## config.mk

```make
export PLATFORM = asap7
export DESIGN_NAME = rob_commit_ctrl
export DESIGN_NICKNAME = d
export VERILOG_FILES = /design/src/rtl/rob_commit_ctrl.sv
export SDC_FILE = /design/constraint.sdc
export NUM_CORES = 1
export LEC_CHECK = 0
export BUFFER_PORTS_ARGS = -buffer_cell BUFx2_ASAP7_75t_R
export CAP_MARGIN = 20
export CORE_MARGIN = 1.5
export CORE_UTILIZATION = 31
export CORNER = TC
export CTS_CLUSTER_SIZE = 20
export DETAILED_ROUTE_END_ITERATION = 10
export PLACE_DENSITY_LB_ADDON = 0.12
export SYNTH_ARGS = -nofsm -noshare
export SYNTH_HDL_FRONTEND = slang
export SYNTH_SLANG_ARGS = --single-unit
```

## constraint.sdc

```tcl
# times in ps, capacitances in fF
create_clock -name clk -period 240 [get_ports clk]
set_clock_uncertainty 15 [all_clocks]
set_input_delay 0 -clock clk [delete_from_list [all_inputs] [get_ports clk]]
set_output_delay 0 -clock clk [all_outputs]
set_load 1 [all_outputs]
```

## src/rtl/rob_commit_ctrl.sv

```systemverilog
// rtl/rob_commit_ctrl.sv - ROB retirement sequencer with flush sequencing; optional ROB_COMMIT_STATS_EN counters
module rob_commit_ctrl #(
   parameter int DATA_WIDTH   = 70,
   parameter int ADDR_WIDTH   = 5,
   parameter int COMMIT_WIDTH = 2,
   parameter int FLUSH_WAIT   = 2
) (
   input  logic                  clk,
   input  logic                  rst_n,
   input  logic                  head_flag0,
   input  logic                  head_flag1,
   input  logic                  buf_empty0,
   input  logic                  buf_empty1,
   input  logic [DATA_WIDTH-1:0] buf_out0,
   input  logic [DATA_WIDTH-1:0] buf_out1,
   output logic [1:0]            rob_re,
   output logic                  rob_pop,
   output logic                  rob_branch,
   output logic [31:0]           rob_branch_tag,
   input  logic                  flush_req,
   input  logic [31:0]           flush_tag,
   output logic                  flush_ack,
   input  logic                  rf_stall,
   output logic                  rf_we0,
   output logic                  rf_we1,
   output logic [4:0]            rf_wa0,
   output logic [4:0]            rf_wa1,
   output logic [31:0]           rf_wd0,
   output logic [31:0]           rf_wd1,
   output logic [1:0]            retire_valid,
   output logic [31:0]           retire_tag0,
   output logic [31:0]           retire_tag1,
   output logic                  busy
`ifdef ROB_COMMIT_STATS_EN
   ,
   output logic [31:0]           stat_retired,
   output logic [31:0]           stat_squashed,
   output logic [31:0]           stat_stall_cycles
`endif
);

   if (DATA_WIDTH != 70 || ADDR_WIDTH < 1 || COMMIT_WIDTH < 1 || COMMIT_WIDTH > 2 ||
       FLUSH_WAIT < 1 || FLUSH_WAIT > 15) begin : g_param_check
      $error("rob_commit_ctrl: illegal parameter value");
   end

   localparam logic [1:0] S_RUN    = 2'd0;
   localparam logic [1:0] S_DRAIN  = 2'd1;
   localparam logic [1:0] S_SQUASH = 2'd2;
   localparam logic [1:0] S_SETTLE = 2'd3;

   logic [1:0]            state_q, state_d;
   logic [3:0]            cnt_q, cnt_d;
   logic [31:0]           tag_q, tag_d;
   logic                  ack_q, ack_d;
   logic                  rob_pop_q, pop_d, two_d;
   logic [1:0]            rob_re_q;
   logic [1:0]            wb_v_q;
   logic [DATA_WIDTH-1:0] e0_q, e1_q;
   logic                  pp_q, pp_two_q;
   logic                  z0, z1;

   // Pop decision: in-order, only in RUN, never while stalled, flushing or a capture is owed
   always_comb begin
      pop_d = 1'b0;
      two_d = 1'b0;
      if (state_q == S_RUN && !rf_stall && !flush_req && !pp_q) begin
         if (COMMIT_WIDTH == 2 && !buf_empty1 && !head_flag0 && !head_flag1) begin
            pop_d = 1'b1;
            two_d = 1'b1;
         end else if (!buf_empty0 && !head_flag0) begin
            pop_d = 1'b1;
         end
      end
   end

   // Registered pop strobe and count toward the ROB
   always_ff @(posedge clk or negedge rst_n) begin
      if (!rst_n) begin
         rob_pop_q <= 1'b0;
         rob_re_q  <= 2'b00;
      end else begin
         rob_pop_q <= pop_d;
         rob_re_q  <= {1'b0, two_d};
      end
   end

   // Write-back capture; a stalled write-back holds, and a pop landing under it is captured once the stall clears
   always_ff @(posedge clk or negedge rst_n) begin
      if (!rst_n) begin
         wb_v_q   <= 2'b00;
         e0_q     <= '0;
         e1_q     <= '0;
         pp_q     <= 1'b0;
         pp_two_q <= 1'b0;
      end else if (wb_v_q != 2'b00 && rf_stall) begin
         if (rob_pop_q) begin
            pp_q     <= 1'b1;
            pp_two_q <= rob_re_q[0];
         end
      end else if (rob_pop_q || pp_q) begin
         e0_q   <= buf_out0;
         e1_q   <= buf_out1;
         wb_v_q <= {(rob_pop_q ? rob_re_q[0] : pp_two_q), 1'b1};
         pp_q   <= 1'b0;
      end else begin
         wb_v_q <= 2'b00;
      end
   end

   // Flush sequencing: drain the write-back, squash once, settle, then resume with an ack
   always_comb begin
      state_d = state_q;
      cnt_d   = cnt_q;
      tag_d   = tag_q;
      ack_d   = 1'b0;
      case (state_q)
         S_RUN: begin
            if (flush_req) begin
               state_d = S_DRAIN;
               tag_d   = flush_tag;
            end
         end
         S_DRAIN: begin
            if (!pp_q && (wb_v_q == 2'b00 || !rf_stall)) state_d = S_SQUASH;
         end
         S_SQUASH: begin
            state_d = S_SETTLE;
            cnt_d   = 4'(FLUSH_WAIT);
         end
         default: begin
            if (cnt_q <= 4'd1) begin
               state_d = S_RUN;
               cnt_d   = 4'd0;
               ack_d   = 1'b1;
            end else begin
               cnt_d = cnt_q - 4'd1;
            end
         end
      endcase
   end

   // Flush state registers
   always_ff @(posedge clk or negedge rst_n) begin
      if (!rst_n) begin
         state_q <= S_RUN;
         cnt_q   <= 4'd0;
         tag_q   <= 32'd0;
         ack_q   <= 1'b0;
      end else begin
         state_q <= state_d;
         cnt_q   <= cnt_d;
         tag_q   <= tag_d;
         ack_q   <= ack_d;
      end
   end

   // Decode of the captured entries; all-zero entries are squashed slots
   always_comb begin
      z0           = (e0_q == '0);
      z1           = (e1_q == '0);
      rf_we0       = wb_v_q[0] && !z0 && (e0_q[36:32] != 5'd0);
      rf_we1       = wb_v_q[1] && !z1 && (e1_q[36:32] != 5'd0);
      rf_wa0       = rf_we0 ? e0_q[36:32] : 5'd0;
      rf_wa1       = rf_we1 ? e1_q[36:32] : 5'd0;
      rf_wd0       = rf_we0 ? e0_q[31:0] : 32'd0;
      rf_wd1       = rf_we1 ? e1_q[31:0] : 32'd0;
      retire_tag0  = wb_v_q[0] ? e0_q[68:37] : 32'd0;
      retire_tag1  = wb_v_q[1] ? e1_q[68:37] : 32'd0;
      retire_valid = wb_v_q;
   end

   assign rob_pop        = rob_pop_q;
   assign rob_re         = rob_re_q;
   assign rob_branch     = (state_q == S_SQUASH);
   assign rob_branch_tag = tag_q;
   assign flush_ack      = ack_q;
   assign busy           = (state_q != S_RUN);

`ifdef ROB_COMMIT_STATS_EN
   logic [31:0] st_ret_q, st_sq_q, st_stall_q;
   logic        wb_fire;

   function automatic logic [31:0] sat_add(input logic [31:0] a, input logic [1:0] b);
      logic [32:0] s;
      s = {1'b0, a} + {31'd0, b};
      return s[32] ? 32'hFFFF_FFFF : s[31:0];
   endfunction

   assign wb_fire = (wb_v_q != 2'b00) && !rf_stall;

   // Saturating statistics, counted when a write-back completes
   always_ff @(posedge clk or negedge rst_n) begin
      if (!rst_n) begin
         st_ret_q   <= 32'd0;
         st_sq_q    <= 32'd0;
         st_stall_q <= 32'd0;
      end else begin
         if (wb_fire) begin
            st_ret_q <= sat_add(st_ret_q, {1'b0, wb_v_q[0]} + {1'b0, wb_v_q[1]});
            st_sq_q  <= sat_add(st_sq_q, {1'b0, wb_v_q[0] & z0} + {1'b0, wb_v_q[1] & z1});
         end
         if (state_q == S_RUN && !buf_empty0 && !pop_d) st_stall_q <= sat_add(st_stall_q, 2'd1);
      end
   end

   assign stat_retired      = st_ret_q;
   assign stat_squashed     = st_sq_q;
   assign stat_stall_cycles = st_stall_q;
`endif

endmodule
```

# == After elaboration in Yosys (flattened, before gate mapping) ==
# Index checks and enable logic that the tools add are counted.
# W data, S select, Z words.
# totals
register_bits,185
input_bits,180
out_inout_bits,180
elab_cells,82
# op_classes
n_addsub,1
magnitude_cmp,1
n_eq_ne,5
n_mux,24
bitwise,1
reduce_logical,39
# ops
operator,count
$logic_not A70 Y1,2
$mux W32,4
$logic_and A1 B1 Y1,12
$mux W1,11
$mux W5,2
$reduce_bool A5 Y1,2
$logic_not A1 Y1,9
$mux W2,4
$pmux W4 S2,1
$ne A2 B2 Y1 const B,3
$pmux W2 S3,1
$reduce_and A2 Y1,3
$reduce_bool A2 Y1,3
$le A4 B1 Y1 const B,1
$logic_not A2 Y1,2
$mux W4,1
$reduce_bool A4 Y1,1
$sub A4 B1 Y4 const B,1
$reduce_and A3 Y1,1
$reduce_or A3 Y1,1
$eq A2 B1 Y1 const B,1
$eq A2 B2 Y1 const B,1
$logic_or A1 B1 Y1,2
$reduce_or A2 Y1,1
$not A1 Y1,1

# == Logic depth before layout (Yosys ltp) ==
# Gate-level depths: netlist of the first run.
# depth
word_depth,5
ltp_mapped,6

# == Worst setup path before layout of the first run ==
# Ideal clock, no wire load.
# synth_timing
path_kind,register to register
from,register wb_v_q[1] (netlist: retire_valid[1])
to,register e1_q[49]
arrival_ps,208.3
t_required_ps,206.2
slack_ps,-2.1
stages_incl_launch_ff,6
n_path_buf,2
synth_period_minus_slack_ps,242.1
cell_sequence,DFFASRHQNx1 > NAND2x2 > BUFx3 > BUFx2 > AO221x1 > OA21x2
# synth_via
elab_chain_cells,4
# synth_lines
element,line,rtl
start: declaration,58,logic [1:0] wb_v_q;
start signal: assignment,104,"wb_v_q <= {(rob_pop_q ? rob_re_q[0] : pp_two_q), 1'b1};"
$reduce_bool A2 Y1,96,end else if (wb_v_q != 2'b00 && rf_stall) begin
$logic_and A1 B1 Y1,96,
$not A1 Y1 (no line),-,
$reduce_and A2 Y1 (no line),-,
end signal: assignment,103,e1_q <= buf_out1;
end: declaration,59,"logic [DATA_WIDTH-1:0] e0_q, e1_q;"
# No other way between the ends.
# A chain may end at the register's enable or synchronous reset.

# == Worst setup path after layout of the first run ==
# layout_timing
from,register e0_q[35]
to,output port rf_wd0[25]
# layout_via
elab_chain_cells,5
# layout_lines
element,line,rtl
start: declaration,59,
start signal: assignment,102,e0_q <= buf_out0;
$logic_not A70 Y1,160,z0 = (e0_q == '0);
$logic_not A1 Y1,162,rf_we0 = wb_v_q[0] && !z0 && (e0_q[36:32] != 5'd0);
$logic_and A1 B1 Y1,162,
$logic_and A1 B1 Y1 *,162,
$mux W32 *,166,rf_wd0 = rf_we0 ? e0_q[31:0] : 32'd0;
end: declaration,28,"output logic [31:0] rf_wd0,"
# Every way passes the cells marked *; elsewhere a longest branch is shown, timed or not.

==> impl_metrics.prom, run 1 <==
# TYPE chip_impl_metric gauge
chip_impl_info{name="status",value="complete, but fails checks"} 1
chip_impl_info{name="violations",value="negative setup slack"} 1
chip_impl_metric{name="synth_seq_area_share",unit="%"} 48.9
chip_impl_metric{name="cts.reportedPaths.clkPinSlew",unit="ps"} 16
chip_impl_metric{name="grt_max_degree",unit=""} 66
chip_impl_metric{name="synthArstFlopShare",unit="%"} 100
chip_impl_metric{name="die-height",unit="um"} 24.4
chip_impl_metric{name="design.portCount",unit=""} 360
chip_impl_metric{name="maxSlewHeadroom",unit="%"} 55.6
chip_impl_metric{name="finalMaxSlewViolations",unit=""} 0
chip_impl_metric{name="max-cap-violations",unit=""} 0
chip_impl_metric{name="period_minus_slack",unit="ps"} 302
chip_impl_metric{name="antenna-diode-count",unit=""} 0
chip_impl_metric{name="peakVddDrop",unit="V"} 0.0109
chip_impl_metric{name="final_core_utilization",unit="%"} 60.2
chip_impl_metric{name="flow.area_growth_from_synthesis",unit="%"} 90.9
chip_impl_metric{name="placed_area",unit="um^2"} 181
chip_impl_metric{name="gr-usage-all-layers",unit="%"} 9.91
chip_impl_metric{name="die-area",unit="um^2"} 595
chip_impl_info{name="endpoint_kind",value="primary output"} 1
chip_impl_metric{name="port-buffer-count",unit=""} 356
chip_impl_metric{name="hold_viol",unit=""} 0
chip_impl_metric{name="final_critical_path_setup_slack",unit="ps"} -62.2
chip_impl_metric{name="cp_max_fo",unit=""} 10
chip_impl_metric{name="routed_via_density",unit=""} 6.31
chip_impl_metric{name="drcViolationCount",unit=""} 0
chip_impl_metric{name="power-per-cell-area",unit="nW/um^2"} 17400
chip_impl_metric{name="grt_pass1_vias",unit=""} 12700
chip_impl_metric{name="ctsHtreeMaxLevel",unit=""} 4
chip_impl_metric{name="route.m3.wl",unit="um"} 2730
chip_impl_metric{name="mappedNetlistArea",unit="um^2"} 142
chip_impl_metric{name="finalSetupViolCount",unit=""} 283
chip_impl_metric{name="initial_utilization",unit="%"} 31.5
chip_impl_info{name="synthDominantAreaCellType",value="DFFASRHQNx1_ASAP7_75t_R"} 1
chip_impl_metric{name="place_hpwl",unit="um"} 3140
chip_impl_metric{name="grt_first_pass_wirelength",unit="um"} 7370
chip_impl_metric{name="postSynthAreaPerCell",unit="um^2"} 0.143
chip_impl_metric{name="synth_largest_type_area_fraction",unit="%"} 48.9
chip_impl_metric{name="clock_latency",unit="ps"} 82
chip_impl_metric{name="timing.setup.tns",unit="ps"} -8192
chip_impl_metric{name="wl_m2",unit="um"} 1880
chip_impl_metric{name="worst-slew-pin-transition",unit="ps"} 142
chip_impl_metric{name="floorplan.core_area",unit="um^2"} 450
chip_impl_metric{name="fin_nets",unit=""} 2513
chip_impl_info{name="crit_path_start_kind",value="flip-flop"} 1
chip_impl_metric{name="cellLeakagePower",unit="nW"} 273
chip_impl_metric{name="drtAntennaViolNets",unit=""} 0
chip_impl_metric{name="design_area",unit="um^2"} 271
chip_impl_metric{name="dr.pass1.iters",unit=""} 5
chip_impl_info{name="synth.top_cells.by_area",value="DFFASRHQNx1_ASAP7_75t_R 49%, AO221x1_ASAP7_75t_R 14%, NOR2x1_ASAP7_75t_R 11%"} 1
chip_impl_metric{name="timing.fmax",unit="MHz"} 3310
chip_impl_metric{name="postSynthCellCount",unit=""} 990
chip_impl_metric{name="dieWidth",unit="um"} 24.4
chip_impl_metric{name="num_rows",unit=""} 78
chip_impl_metric{name="routed-wl-m4",unit="um"} 703
chip_impl_metric{name="worst_ep_required_time",unit="ps"} 225
chip_impl_metric{name="drive_gt1_share",unit="%"} 65.6
chip_impl_info{name="rsz0062_at_grt",value="yes"} 1
chip_impl_metric{name="drt_wl_cell",unit="um"} 2.23
chip_impl_metric{name="timing.final.crit_share",unit="%"} 126
chip_impl_info{name="hold_class",value="primary input to async pin"} 1
chip_impl_info{name="cts_tree",value="built"} 1
chip_impl_metric{name="synthesis.yosys.warnings",unit=""} 1
chip_impl_metric{name="total_overflow_reported_by_the_global_router",unit=""} 0
chip_impl_metric{name="cts_inserted_buffers",unit=""} 17
chip_impl_metric{name="clock_sink_count",unit=""} 183
chip_impl_metric{name="synth_cell_type_count",unit=""} 27
chip_impl_metric{name="post_synthesis_register_bit_count",unit=""} 183
chip_impl_metric{name="finalHoldWorstSlack",unit="ps"} 1.43
chip_impl_metric{name="drt_wl_total",unit="um"} 5590
chip_impl_metric{name="arrival",unit="ps"} 287
chip_impl_metric{name="via_count",unit=""} 15800
chip_impl_metric{name="cts.path.max_buffers",unit=""} 2
chip_impl_metric{name="initialDrtViolationCount",unit=""} 441
chip_impl_metric{name="routabilityCongestion",unit=""} 0.544
chip_impl_info{name="timing.setup.critical_path_class",value="flip-flop to primary output"} 1
chip_impl_info{name="synthFlopType",value="DFFASRHQNx1_ASAP7_75t_R"} 1
chip_impl_metric{name="timing.reg2reg.worst_path_depth",unit=""} 8
chip_impl_info{name="clk_root_buffer_cell",value="BUFx8_ASAP7_75t_R"} 1
## stage by stage
| stage | cells | setup slack [ps] | total power [W] |
|---|---|---|---|
| 2_1_floorplan | 1172 | 0.269 | 0.00283 |
| 3_3_place_gp | 1646 | 1.86 | 0.00320 |
| 3_5_place_dp | 1646 | 0.433 | 0.00320 |
| 4_1_cts | 2104 | -69.6 | 0.00457 |
| 5_1_grt | 2502 | -75.2 | 0.00488 |
| 6_report | 2502 | -62.2 | 0.00473 |
## final timing paths
| kind | slack, ps | startpoint | endpoint |
|---|---|---|---|
| worst min register to register | 44 | pp_two_q | pp_two_q |
| worst max-delay path | -62 | e0_q[35] | rf_wd0[25] |
| min in group clk | 4 | head_flag0 | rob_pop |
| max in group asynchronous | 79 | rst_n | e1_q[42] |
| worst max register to register | -31 | retire_valid[0] | e0_q[5] |
| worst min-delay path | 1 | rst_n | e0_q[55] |
## what timing repair did
item / 4_1_cts / 5_1_grt
setup buffers: 34 / 14
hold buffers: 351 / 391
gates cloned: 42 / 7
pin swaps: 10 / 7
setup endpoints to repair: 231 / 288
hold endpoints to repair: 361 / 175
gates resized for setup: 386 / 86
## Yosys cell counts, types with 3 or more instances
| cell type | n |
|---|---|
| AND4x1_ASAP7_75t_R | 4 |
| DFFASRHQNx1_ASAP7_75t_R | 183 |
| BUFx2_ASAP7_75t_R | 75 |
| BUFx3_ASAP7_75t_R | 21 |
| AOI21x1_ASAP7_75t_R | 4 |
| AO21x1_ASAP7_75t_R | 40 |
| OA21x2_ASAP7_75t_R | 139 |
| BUFx4f_ASAP7_75t_R | 3 |
| INVx1_ASAP7_75t_R | 183 |
| AO221x1_ASAP7_75t_R | 138 |
| NAND2x1_ASAP7_75t_R | 4 |
| BUFx6f_ASAP7_75t_R | 4 |
| NOR2x1_ASAP7_75t_R | 173 |
## logic make-up after synthesis
family | synth area share, %
DFF | 48.9
buffers and inverters | 11.4
other | 0.0616
AOI/OAI and AO/OA | 27.6
and+or+nand+nor | 12.0
## per-layer routing
metal	track usage, %	part of all wire [%]	vias up
M1	-	-	5821
M2	23.4	34	8357
M3	19.4	49	1344
M4	2.82	13	252
M5	3.00	4.7	4
M6	0	0	2
M7	0	0.072	-
## where the power goes
part           internal, W  switching, W
logic              0.00106      0.000711
clock network     0.000559      0.000410
registers          0.00156      0.000429
## critical path: stages, from the launching register on
cell and delay (ps):
DFFASRHQNx1_ASAP7_75t_R 60, AND4x1_ASAP7_75t_R 34, AO21x2_ASAP7_75t_R 37, BUFx6f_ASAP7_75t_R 31, NOR2x1_ASAP7_75t_R 17, BUFx2_ASAP7_75t_R 25
## flip-flops by register name, summed over array words and instances (netlist names), 2 cells and up
register	cells
rob_branch_tag	32
cnt_q	4
retire_valid	2
e1_q	69
state_q	2
e0_q	69
## layout by cell type (no fill, tap or decap), drive strengths merged, types with 2 or more instances in the layout
cell type / count
NAND2: 5
AOI21: 4
AO21: 40
AND2: 2
AND3: 2
INV: 193
NOR2: 173
DFFASRHQN: 183
OR2: 2
AO221: 138
BUF: 1266
NAND3: 2
OA21: 139
TIEHI: 183
AND4: 4
AOI211: 2
## cell type report
cell class	count	area [um^2]
inverters	183	8.22
repair buffers	1245	111
multi-input cells	519	62.7
fillers	2101	179
well taps	156	4.55
flip-flops and latches	183	69.4
clock buffers	21	6.07
clock inverters	11	1.28
tie cells	184	8.05
(Power assumes the default switching activity.)
==> run 2, diff against run 1 <==
--- a/config.mk
+++ b/config.mk
@@ -8,7 +8,7 @@
 export BUFFER_PORTS_ARGS = -buffer_cell BUFx2_ASAP7_75t_R
 export CAP_MARGIN = 20
 export CORE_MARGIN = 1.5
-export CORE_UTILIZATION = 31
+export CORE_UTILIZATION = 45
 export CORNER = TC
 export CTS_CLUSTER_SIZE = 20
 export DETAILED_ROUTE_END_ITERATION = 10
==> run 2 against run 1 <==
Compared with the run above: the flow finishes with violations (negative hold slack, negative setup slack); first-iteration DRC count is 58% higher; non-clock buffer count shrank 6; setup slack worse by 8.7 ps; sequential power barely moved; combinational power hardly changed; power down 3.9%; die area down 28%; hold slack worse by 60 ps; fmax fell by 2.8%; cell count is 1.3% lower; flip-flop and latch count did not move; global-route usage rose by 1.9 points; largest cell class unchanged.
==> impl_metrics.prom, run 2 (synthesis gave the netlist of run 1 again) <==
# TYPE chip_impl_metric gauge
chip_impl_metric{name="cts.path.max_buffers",unit=""} 2
chip_impl_metric{name="design.portCount",unit=""} 360
chip_impl_metric{name="dieWidth",unit="um"} 20.8
chip_impl_metric{name="flow.area_growth_from_synthesis",unit="%"} 86.2
chip_impl_metric{name="seq_area",unit="um^2"} 69.4
chip_impl_metric{name="grt_first_pass_wirelength",unit="um"} 6590
chip_impl_metric{name="drt_wl_total",unit="um"} 6070
chip_impl_metric{name="peakVddDrop",unit="V"} 0.00723
chip_impl_metric{name="clock_latency",unit="ps"} 88
chip_impl_metric{name="fin_nets",unit=""} 2507
chip_impl_info{name="endpoint_kind",value="primary output"} 1
chip_impl_metric{name="floorplan.core_area",unit="um^2"} 311
chip_impl_info{name="timing.critical_path.slowest_stage_cell",value="DFFASRHQNx1_ASAP7_75t_R"} 1
chip_impl_metric{name="fillers",unit=""} 1004
chip_impl_metric{name="clock_sink_count",unit=""} 183
chip_impl_metric{name="netSwitchingPower",unit="W"} 0.00156
chip_impl_info{name="crit_path_start_kind",value="flip-flop"} 1
chip_impl_metric{name="total_overflow_reported_by_the_global_router",unit=""} 0
chip_impl_metric{name="die-height",unit="um"} 20.8
chip_impl_metric{name="power-per-cell-area",unit="nW/um^2"} 17200
chip_impl_metric{name="initial_utilization",unit="%"} 45.7
chip_impl_metric{name="cts_inserted_buffers",unit=""} 17
chip_impl_metric{name="cellLeakagePower",unit="nW"} 258
chip_impl_metric{name="hold_viol",unit=""} 37
chip_impl_metric{name="timing.fmax",unit="MHz"} 3220
chip_impl_metric{name="cts.reportedPaths.clkPinSlew",unit="ps"} 20
chip_impl_metric{name="drtAntennaViolNets",unit=""} 0
chip_impl_metric{name="num_rows",unit=""} 65
chip_impl_metric{name="pre_cts_ws",unit="ps"} 2.92
chip_impl_metric{name="drt_wl_cell",unit="um"} 2.46
chip_impl_info{name="most_common_library_cell_in_the_layout_ignoring_fill_and_taps",value="BUFx2_ASAP7_75t_R"} 1
chip_impl_info{name="hold_class",value="primary input to flip-flop"} 1
chip_impl_metric{name="clockPowerShare",unit="%"} 16.6
chip_impl_metric{name="critical_path.max_stage_delay",unit="ps"} 68
chip_impl_info{name="worst_path_dominant_cell_family",value="buffers and inverters"} 1
chip_impl_metric{name="drcViolationCount",unit=""} 0
chip_impl_metric{name="port-buffer-count",unit=""} 356
chip_impl_metric{name="antenna-diode-count",unit=""} 0
chip_impl_metric{name="swShare",unit="%"} 34.2
chip_impl_info{name="final_cell_mix",value="993 x BUFx2_ASAP7_75t_R, 183 x DFFASRHQNx1_ASAP7_75t_R, 183 x TIEHIx1_ASAP7_75t_R"} 1
chip_impl_info{name="path_common_cell",value="BUFx6f_ASAP7_75t_R"} 1
chip_impl_metric{name="initialDrtViolationCount",unit=""} 696
chip_impl_info{name="cp_cell_sequence",value="BUFx6f, AO21x2, BUFx6f, NOR2x1, BUFx3"} 1
chip_impl_info{name="cts_tree",value="built"} 1
chip_impl_metric{name="max-cap-violations",unit=""} 0
chip_impl_metric{name="place_hpwl",unit="um"} 2810
chip_impl_metric{name="via_count",unit=""} 16800
chip_impl_metric{name="gr-usage-all-layers",unit="%"} 11.8
chip_impl_metric{name="worstPathBufferInverterCount",unit=""} 3
chip_impl_metric{name="finalHoldWorstSlack",unit="ps"} -58.3
chip_impl_metric{name="arrival",unit="ps"} 296
chip_impl_metric{name="drive_gt1_share",unit="%"} 64.2
chip_impl_metric{name="final_core_utilization",unit="%"} 85.0
chip_impl_info{name="violations",value="negative hold slack, negative setup slack"} 1
chip_impl_info{name="status",value="complete, but fails checks"} 1
chip_impl_metric{name="worst-slew-pin-transition",unit="ps"} 228
chip_impl_metric{name="timing.final.crit_share",unit="%"} 130
chip_impl_metric{name="internal-power",unit="W"} 0.00299
chip_impl_metric{name="die-area",unit="um^2"} 431
chip_impl_metric{name="final_critical_path_setup_slack",unit="ps"} -70.9
chip_impl_metric{name="p_seq_share",unit="%"} 43.8
chip_impl_metric{name="dr.pass1.iters",unit=""} 6
chip_impl_metric{name="finalMaxSlewViolations",unit=""} 0
chip_impl_metric{name="routed_via_density",unit=""} 6.81
chip_impl_metric{name="grt_max_degree",unit=""} 69
chip_impl_metric{name="period_minus_slack",unit="ps"} 311
chip_impl_metric{name="multiInputGateArea",unit="um^2"} 61.0
chip_impl_metric{name="power_frac_comb",unit="%"} 39.6
chip_impl_info{name="timing.setup.critical_path_class",value="flip-flop to primary output"} 1
chip_impl_metric{name="worst_ep_required_time",unit="ps"} 225
chip_impl_info{name="rsz0062_at_grt",value="yes"} 1
chip_impl_metric{name="routabilityCongestion",unit=""} 0.574
chip_impl_metric{name="maxSlewHeadroom",unit="%"} 28.7
chip_impl_info{name="clk_root_buffer_cell",value="BUFx4_ASAP7_75t_R"} 1
chip_impl_metric{name="grt_pass1_vias",unit=""} 12500
chip_impl_metric{name="cp_max_fo",unit=""} 12
chip_impl_metric{name="ctsHtreeMaxLevel",unit=""} 4
chip_impl_metric{name="finalSetupViolCount",unit=""} 304
==> run 2: changes by cell type in the layout (fill, tap and decap cells not counted), sizes merged <==
cell     previous run  this run
BUF              1266      1261
CKINVDC             1         3
INV               193       190
==> run 2: power groups by stage <==
| stage | sequential [W] | combinational, W | clock (W) |
|---|---|---|---|
| 6_report | 0.00199 | 0.00180 | 0.000755 |
| 2_1_floorplan | 0.00187 | 0.000958 | 0 |
| 3_3_place_gp | 0.00191 | 0.00125 | 0 |
| 4_1_cts | 0.00193 | 0.00146 | 0.000753 |
| 3_5_place_dp | 0.00191 | 0.00127 | 0 |
| 5_1_grt | 0.00201 | 0.00186 | 0.000776 |
==> run 2: worst paths after layout <==
check,start,cells after the start,endpoint,slack [ps]
worst max-delay path,retire_valid[1],5,rf_wd1[26],-71
worst min-delay path,buf_empty0,4,rob_pop,-58
worst max register to register,retire_valid[1],7,e0_q[44],-39
worst min register to register,pp_two_q,1,pp_two_q,45
max in group asynchronous,rst_n,6,e1_q[13],76
min in group asynchronous,rst_n,5,e0_q[62],-8
==> run 2: metrics by stage <==
stage	instances	instance area, um^2	TNS [ps]	power [W]
detailed placement	1607	179	0	0.00318
CTS	2005	220	-8386	0.00415
global placement	1607	179	0	0.00316
finish	2470	264	-10466	0.00454
floorplan	1172	150	0	0.00283
global route	2470	264	-12846	0.00464
==> run 2: per-layer routing <==
metal	wire length, um	vias up	GRT usage (%)
M1	-	5809	-
M2	1600	8573	25.3
M3	3150	2086	23.7
M4	963	346	4.61
M5	352	4	4.15
M6	1	4	0
M7	4	-	0
==> run 2: worst register-to-register path, delay by kind of cell, from the launching register on <==
| family | cells | stage delay, ps |
|---|---|---|
| buf+inv | 4 | 108 |
| flops | 1 | 68 |
| compound gates | 2 | 52 |
| simple gates | 1 | 16 |
==> run 2: timing repair <==
action / in CTS / in global routing
resized for setup: 228 / 177
pin swaps: 9 / 6
hold endpoints to repair: 361 / 178
setup buffers: 19 / 21
hold buffers: 336 / 413
endpoints found under the setup margin: 157 / 305
gates cloned: 11 / 36
==> run 2: final cells by class <==
class | instances | area share [%]
repair buffers | 1239 | 40.9
flip-flops and latches | 183 | 26.2
multi-input cells | 519 | 23.1
inverters | 183 | 3.12
tie cells | 184 | 3.04
clock buffers | 22 | 1.62
well taps | 130 | 1.43
clock inverters | 10 | 0.612
